### src/rtl/resp_deser_16.sv
// Serial-to-parallel collector for the PUF response path: demuxes accepted bits into a shadow
// word indexed by sel_out, then hands completed words off through a valid/ready output register.
module resp_deser_16 #(
  parameter int unsigned WIDTH     = 16,
  parameter int unsigned SEL_W     = 4,
  parameter bit          MSB_FIRST = 1'b0
) (
  input  logic             clk,
  input  logic             rst,
  input  logic             bit_in,
  input  logic             bit_valid,
  output logic             bit_ready,
  input  logic             clear,
  output logic [SEL_W-1:0] sel_out,
  output logic [WIDTH-1:0] word_out,
  output logic             word_valid,
  input  logic             word_ready,
  output logic             drop_err
);

  localparam logic [SEL_W-1:0] LAST = SEL_W'(WIDTH - 1);

  logic [SEL_W-1:0] idx;
  logic [WIDTH-1:0] shadow;
  logic [WIDTH-1:0] merged;
  logic [SEL_W-1:0] slot;
  logic             at_last;
  logic             accept;
  logic             take;
  logic             complete;
  logic             pop;

  assign at_last = (idx == LAST);
  assign sel_out = idx;

  // Only the final bit of a word can stall: the output is full and not draining.
  assign bit_ready = ~(at_last & word_valid & ~word_ready);

  assign accept   = bit_valid & bit_ready;
  assign take     = accept & ~clear;
  assign complete = take & at_last;
  assign pop      = word_valid & word_ready;
  assign slot     = MSB_FIRST ? (LAST - idx) : idx;

  always_comb begin
    merged       = shadow;
    merged[slot] = bit_in;
  end

  always_ff @(posedge clk) begin
    if (rst) begin
      idx        <= '0;
      shadow     <= '0;
      word_out   <= '0;
      word_valid <= 1'b0;
      drop_err   <= 1'b0;
    end else begin
      if (bit_valid & ~bit_ready) begin
        drop_err <= 1'b1;
      end

      // Collection side: clear aborts the partial word and wins over an accept.
      if (clear) begin
        idx    <= '0;
        shadow <= '0;
      end else if (take) begin
        if (at_last) begin
          idx    <= '0;
          shadow <= '0;
        end else begin
          idx    <= idx + SEL_W'(1);
          shadow <= merged;
        end
      end

      // Output side: a completion reloads even when the old word pops on the same edge.
      if (complete) begin
        word_out   <= merged;
        word_valid <= 1'b1;
      end else if (pop) begin
        word_valid <= 1'b0;
      end
    end
  end

endmodule

### config.mk
export PLATFORM = asap7
export DESIGN_NAME = resp_deser_16
export DESIGN_NICKNAME = d
export VERILOG_FILES = /design/src/rtl/resp_deser_16.sv
export SDC_FILE = /design/constraint.sdc
export NUM_CORES = 1
export LEC_CHECK = 0
export BUFFER_PORTS_ARGS = -buffer_cell BUFx2_ASAP7_75t_R
export CAP_MARGIN = 25
export CORE_UTILIZATION = 52
export CORNER = TC
export DETAILED_ROUTE_END_ITERATION = 8
export PLACE_DENSITY_LB_ADDON = 0.2
export REMOVE_ABC_BUFFERS = 1
export SYNTH_ARGS = -nofsm -noshare
export SYNTH_HDL_FRONTEND = slang
export SYNTH_SLANG_ARGS = --single-unit
export TNS_END_PERCENT = 1
### constraint.sdc
# times in ps, capacitances in fF
create_clock -name clk -period 264 [get_ports clk]
set_input_delay 52.8 -clock clk [delete_from_list [all_inputs] [get_ports clk]]
set_output_delay 52.8 -clock clk [all_outputs]
set_load 1 [all_outputs]
==> results of run 1 <==
## worst min-delay path by stage
stage | slack (ps) | endpoint | depth (start not counted)
after floorplan | 50 | drop_err$_SDFFE_PP0P_ | 1
after global placement | 66 | word_out[6]$_SDFFE_PP0P_ | 2
after detailed placement | 66 | word_out[6]$_SDFFE_PP0P_ | 2
after CTS | 12 | drop_err$_SDFFE_PP0P_ | 2
after global routing | 9 | word_valid$_SDFFE_PP0P_ | 2
final | 13 | drop_err$_SDFFE_PP0P_ | 2
## logic make-up (layout without fill, tap and decap cells)
| kind of cell | Yosys count | count (layout) | share of synthesized area [%] |
|---|---|---|---|
| AO/OA/AOI/OAI | 51 | 51 | 21.18 |
| buffers and inverters | 59 | 85 | 13.58 |
| flip-flops | 37 | 37 | 40.20 |
| AND/OR/NAND/NOR | 69 | 69 | 25.04 |
## worst max-delay path: stages, from the launching register on
cell	delay, ps
DFFHQNx1	59
OR4x1	47
OR3x2	39
BUFx3	20
## power by group
| group | total (mW) | switching [mW] | internal, mW |
|---|---|---|---|
| clock | 0.102 | 0.0533 | 0.0488 |
| sequential | 0.165 | 0.000174 | 0.165 |
| combinational | 0.0132 | 0.00928 | 0.00393 |
## stage by stage
step | setup slack (ps) | power, mW | utilization (%)
5_1_grt | -14.76 | 0.2870 | 60.34
3_5_place_dp | 12.30 | 0.1856 | 58.36
2_1_floorplan | -96.36 | 0.1794 | -
4_1_cts | -6.622 | 0.2822 | 60.31
6_report | -5.835 | 0.2803 | 60.34
3_3_place_gp | 12.41 | 0.1855 | 58.36
## state kept, by name (all words and copies together) (netlist names)
register    cells
word_out       16
drop_err        1
sel_out         4
word_valid      1
shadow         15
## cells in the final DEF, fill, tap and decap left out, drive strengths merged
cell / instances
NAND2: 21
NOR2: 7
OR2: 3
OR5: 1
AO21: 11
BUF: 45
DFFHQN: 37
AO33: 1
INV: 40
OA211: 19
OA21: 6
AND3: 2
AND4: 13
OR4: 12
NAND3: 1
AO32: 14
AND5: 3
OR3: 6
## layer usage
metal	global-route usage, %	up-vias	share of wire [%]
M5	2.302	0	2.6
M4	2.490	21	8.1
M3	14.31	97	49
M6	0	0	0
M1	-	809	-
M2	16.11	1021	40
M7	0	-	0
## repair_timing
item,in CTS,in global routing
setup endpoints to repair,5,8
gates resized for setup,6,1
hold endpoints to repair,0,0
setup buffers,1,0
pin swaps,2,1
## layout make-up
| class | instances | area, um2 |
|---|---|---|
| clock buffer | 8 | 0.8019 |
| fill | 294 | 19.84 |
| inverter | 40 | 1.823 |
| multi-input combinational | 120 | 12.42 |
| sequential | 37 | 10.79 |
| tap | 52 | 1.516 |
| timing repair buffer | 37 | 2.843 |
==> results.tsv, run 1 <==
stage	metric	value	unit
clock_network	Clock Path Buffers	2	
global_route	vias in the first global route	1857	
worst_setup_path	worst reg2reg startpoint	sel_out[1]$_SDFFE_PP0P_	
synth	Seq/Total Area, Yosys	40.20	%
sta	top achievable clock speed	3706	MHz
synth	Synth Cell Area	26.84	um2
synth	most common cell in the netlist	INVx1	
worst_setup_path	reg2reg path depth	5	
worst_setup_path	flop-to-flop setup slack	9	ps
pwr	VDD IR max	2.430	mV
worst_hold_path	Worst Hold Class	primary input to flop	
detailed_routing	WL/cell	1.595	um
clock_network	CTS Buf Count	5	
pwr	power per cell area	9283	nW/um2
synth	Syn. warnings	1	
sta	TNS Setup	-5.835	ps
clock_network	latest clock arrival within the worst-skew pair	52	ps
sta	fin worst setup slack	-5.835	ps
worst_setup_path	WP data arrival	217	ps
clock_network	CTS tree	done	
clock_network	clock sink count	37	
sta	post-route clock period utilization	102.2	%
detailed_routing	Routed M4 length	38	um
global_route	global-route usage over all layers	7.252	%
clock_network	root buffer cell	BUFx2	
floorplanning	die height	9.184	um
cells_and_area	Antenna diodes	0	
worst_setup_path	CP Launch Type	flop	
worst_setup_path	WP data required	211	ps
placement	placed insts	285	
cells_and_area	non-filler cells, final	294	
synth	ys async rst share	0	%
sta	worst hold slack	13.32	ps
job	Max-Cap Viols	0	
floorplanning	# IOs	29	
clock_network	H-tree depth	2	
run_status	status	finished with violations	
placement	Cell Area, Placed	29.20	um2
synth	Seq cells post-synth	37	
worst_setup_path	crit path from	sel_out[1]$_SDFFE_PP0P_	
sta	RSZ-0062 raised after global routing	true	
clock_network	Post-CTS Hold Buffers	0	
sta	post-route minimum period	269.8	ps
pwr	total leakage power	29.96	nW
synth	syn_area_per_cell	0.1243	um2
run_status	failing checks	negative setup slack	
synth	dominant synthesized flop cell	DFFHQNx1	
synth	Netlist cell types	22	
cells_and_area	Design Area, Final	30.20	um2
detailed_routing	WL M2	189	um
detailed_routing	M3 WL	228	um
detailed_routing	DR vias/cell	6.626	
detailed_routing	drt total wl	469	um
detailed_routing	antenna-violating nets left	0	
placement	GPL Wtd Cong	0.5332	
sta	fin. max-slew vios	0	
floorplanning	core area	50.04	um2
synth	Mapped Cells	216	
sta	worst-margin pin slew	97.92	ps
worst_setup_path	WS Path Type	flop to output port	
worst_setup_path	CP Capture Type	output port	
cells_and_area	share of cells above drive strength 1	36.36	%
sta	Slew headroom	69.40	%
floorplanning	width of the die	9.184	um
sta	worst clock skew	5.126	ps
detailed_routing	drt first pass iters	3	
detailed_routing	DRC errors left	0	
detailed_routing	via count	1948	
synth	largest area contributor in the netlist	DFFHQNx1	
worst_setup_path	crit-path max FO	3	
worst_setup_path	CP endpoint	bit_ready	
sta	Finish-stage setup viols	1	
floorplanning	row cnt	26	
detailed_routing	First DRT Iteration DRCs	67	
floorplanning	DIE AREA	84.35	um2
clock_network	Worst-path clk slew	34	ps
placement	DP HPWL	329.3	um
synth	top cell type's share of synthesized area	40.20	%
placement	IO Port Bufs	28	
worst_setup_path	reg-to-reg critical path endpoint	shadow[0]$_SDFFE_PP0P_	
global_route	first-pass GRT wire length	816	um
synth	top cells by count, synth	INVx1 (40), DFFHQNx1 (37), NAND2x1 (21)	
global_route	grt ovf	0	
worst_hold_path	worst hold start	rst	
sta	final hold violations	0	
cells_and_area	Nets	247	
floorplanning	Initial Util	53.64	%
cells_and_area	Syn-to-layout area delta	12.49	%
global_route	largest net degree at the start of global routing	20	
synth	Synth area leaders	DFFHQNx1 (40%), OA211x2 (8.3%), NAND2x1 (6.8%), INVx1 (6.5%), AND4x1 (4.9%)	
Note: power is estimated with default switching activity, not from simulation.
==> run 2, diff against run 1 <==
--- a/config.mk
+++ b/config.mk
@@ -10,7 +10,7 @@
 export CORE_UTILIZATION = 52
 export CORNER = TC
 export DETAILED_ROUTE_END_ITERATION = 8
-export PLACE_DENSITY_LB_ADDON = 0.2
+export PLACE_DENSITY = 0.82
 export REMOVE_ABC_BUFFERS = 1
 export SYNTH_ARGS = -nofsm -noshare
 export SYNTH_HDL_FRONTEND = slang
==> constraint.sdc (replaced) <==
# times in ps, capacitances in fF
create_clock -name clk -period 264 [get_ports clk]
set_input_delay 79.2 -clock clk [delete_from_list [all_inputs] [get_ports clk]]
set_output_delay 79.2 -clock clk [all_outputs]
set_load 1 [all_outputs]
==> run 2 against run 1 <==
Against the previous run:
- the flow still finishes with violations (negative setup slack)
- power is 5.6% lower
- via count is 2.5% higher
- non-clock buffer count is 3 higher
- register-to-register slack worse by 17 ps
- worst hold slack better by 25 ps
- clock skew is 0.35 ps lower
- die area stayed put
- critical path depth stayed put
- worst setup slack worse by 29 ps
- core utilization is 0.61 points higher
- sequential cell count stayed put
- critical endpoint unchanged
==> results.tsv, run 2 (synthesis results as in run 1) <==
stage	metric	value	unit
run_status	status	finished with violations	
run_status	failing checks	negative setup slack	
cells_and_area	share of cells above drive strength 1	37.14	%
placement	pre-CTS WS	10.66	ps
cells_and_area	commonest non-fill, non-tap cell in the layout	DFFHQNx1	
detailed_routing	antenna-violating nets left	0	
cells_and_area	max FFs per register	16	
sta	post-route clock period utilization	113.2	%
floorplanning	width of the die	9.184	um
sta	worst-margin pin slew	97.82	ps
cells_and_area	most frequent cells in the layout	DFFHQNx1 (37), INVx1 (36), BUFx2 (33), NAND2x1 (21), OA211x2 (19)	
global_route	grt ovf	0	
worst_setup_path	WP data arrival	220	ps
clock_network	latest clock arrival within the worst-skew pair	52	ps
global_route	global-route usage over all layers	6.798	%
sta	worst clock skew	4.779	ps
pwr	VDD IR max	2.281	mV
sta	fin. max-slew vios	0	
pwr	power per cell area	8675	nW/um2
cells_and_area	Nets	250	
global_route	first-pass GRT wire length	759	um
detailed_routing	via count	1996	
sta	Slew headroom	69.43	%
detailed_routing	DR vias/cell	6.721	
global_route	largest net degree at the start of global routing	20	
worst_setup_path	WS Path Type	flop to output port	
worst_setup_path	WP data required	185	ps
clock_network	H-tree depth	2	
placement	GPL Wtd Cong	0.5037	
clock_network	root buffer cell	BUFx2	
placement	Cell Area, Placed	29.55	um2
pwr	total power	0.2646	mW
sta	RSZ-0062 raised after global routing	true	
floorplanning	row cnt	26	
clock_network	CTS Buf Count	5	
clock_network	CTS tree	done	
cells_and_area	Antenna diodes	0	
placement	IO Port Bufs	28	
floorplanning	die height	9.184	um
pwr	total leakage power	30.91	nW
floorplanning	core area	50.04	um2
worst_setup_path	CP Launch Type	flop	
sta	post-route minimum period	298.7	ps
worst_hold_path	Worst Hold Class	primary input to flop	
sta	top achievable clock speed	3347	MHz
detailed_routing	DRC errors left	0	
worst_setup_path	crit-path cells	OR4x1 > OR3x2 > BUFx3	
sta	Finish-stage setup viols	17	
detailed_routing	drt total wl	472	um
detailed_routing	drt first pass iters	4	
worst_setup_path	Buf/Inv on CP	1	
detailed_routing	WL/cell	1.589	um
worst_setup_path	crit-path max FO	3	
clock_network	clock sink count	37	
cells_and_area	Syn-to-layout area delta	13.63	%
global_route	vias in the first global route	1730	
worst_setup_path	crit path max-delay cell type	DFFHQNx1	
cells_and_area	Largest Register	word_out	
clock_network	Worst-path clk slew	34	ps
sta	fin worst setup slack	-34.74	ps
cells_and_area	Design Area, Final	30.50	um2
floorplanning	Initial Util	53.64	%
worst_setup_path	CP Capture Type	output port	
floorplanning	# IOs	29	
clock_network	Clock Path Buffers	2	
floorplanning	DIE AREA	84.35	um2
worst_setup_path	cell family with most CP delay	simple AND/OR/NAND/NOR gates	
job	Max-Cap Viols	0	
detailed_routing	First DRT Iteration DRCs	30	
worst_setup_path	max incr delay on CP	59	ps
placement	DP HPWL	312.8	um
sta	final hold violations	0	
==> run 2: per-stage QoR <==
step	hold WS (ps)	setup TNS (ps)	utilization, %	std cells
2_1_floorplan	64.39	-2052	-	197
3_3_place_gp	66.14	0	59.06	287
3_5_place_dp	65.51	0	59.06	287
4_1_cts	37.71	-121.8	60.66	296
5_1_grt	33.96	-257.9	60.96	297
6_report	38.06	-168.8	60.96	297
==> run 2: area by class of cell <==
class	instances	area (um2)
clock buffers	7	0.5540
inverters	40	1.808
repair buffers	40	3.339
fillers	289	19.54
multi-input cells	120	12.42
clock inverters	1	0.07290
flip-flops and latches	37	10.79
well taps	52	1.516
==> run 2: worst reg2reg max path, delay by kind of cell, from the launching register on <==
kind | cells | stage delay, ps
AO/OA/AOI/OAI | 1 | 43
flip-flops | 1 | 59
AND/OR/NAND/NOR | 3 | 121
buffers and inverters | 2 | 38
==> run 2: timing repair <==
action                     in CTS  in global routing
setup buffers                   1                  1
hold buffers                    0                  0
pin swaps                       1                  5
setup endpoints to repair       5                  6
gates resized for setup         6                  2
==> run 2: metal layers <==
| metal | vias to the layer above | routed length [um] | global-route usage [%] |
|---|---|---|---|
| M7 | - | 0 | 0 |
| M6 | 0 | 0 | 0 |
| M5 | 0 | 7 | 1.802 |
| M4 | 16 | 52 | 3.065 |
| M3 | 112 | 221 | 13.02 |
| M2 | 1052 | 190 | 15.21 |
| M1 | 816 | - | - |
==> run 2: final timing paths <==
check | start | end | slack (ps) | cells after the start
worst min register to register | word_out[6]$_SDFFE_PP0P_ | word_out[6]$_SDFFE_PP0P_ | 66 | 2
worst max register to register | sel_out[3]$_SDFFE_PP0P_ | sel_out[1]$_SDFFE_PP0P_ | -8 | 6
worst max-delay path | sel_out[3]$_SDFFE_PP0P_ | bit_ready | -35 | 3
worst min-delay path | rst | drop_err$_SDFFE_PP0P_ | 38 | 2
==> run 2: where the power goes <==
| group | total, mW | internal, mW | switching [mW] |
|---|---|---|---|
| Clock | 0.0857 | 0.0314 | 0.0543 |
| Sequential | 0.165 | 0.165 | 0.000176 |
| Combinational | 0.0139 | 0.00445 | 0.00946 |
| Total | 0.265 | 0.201 | 0.0639 |
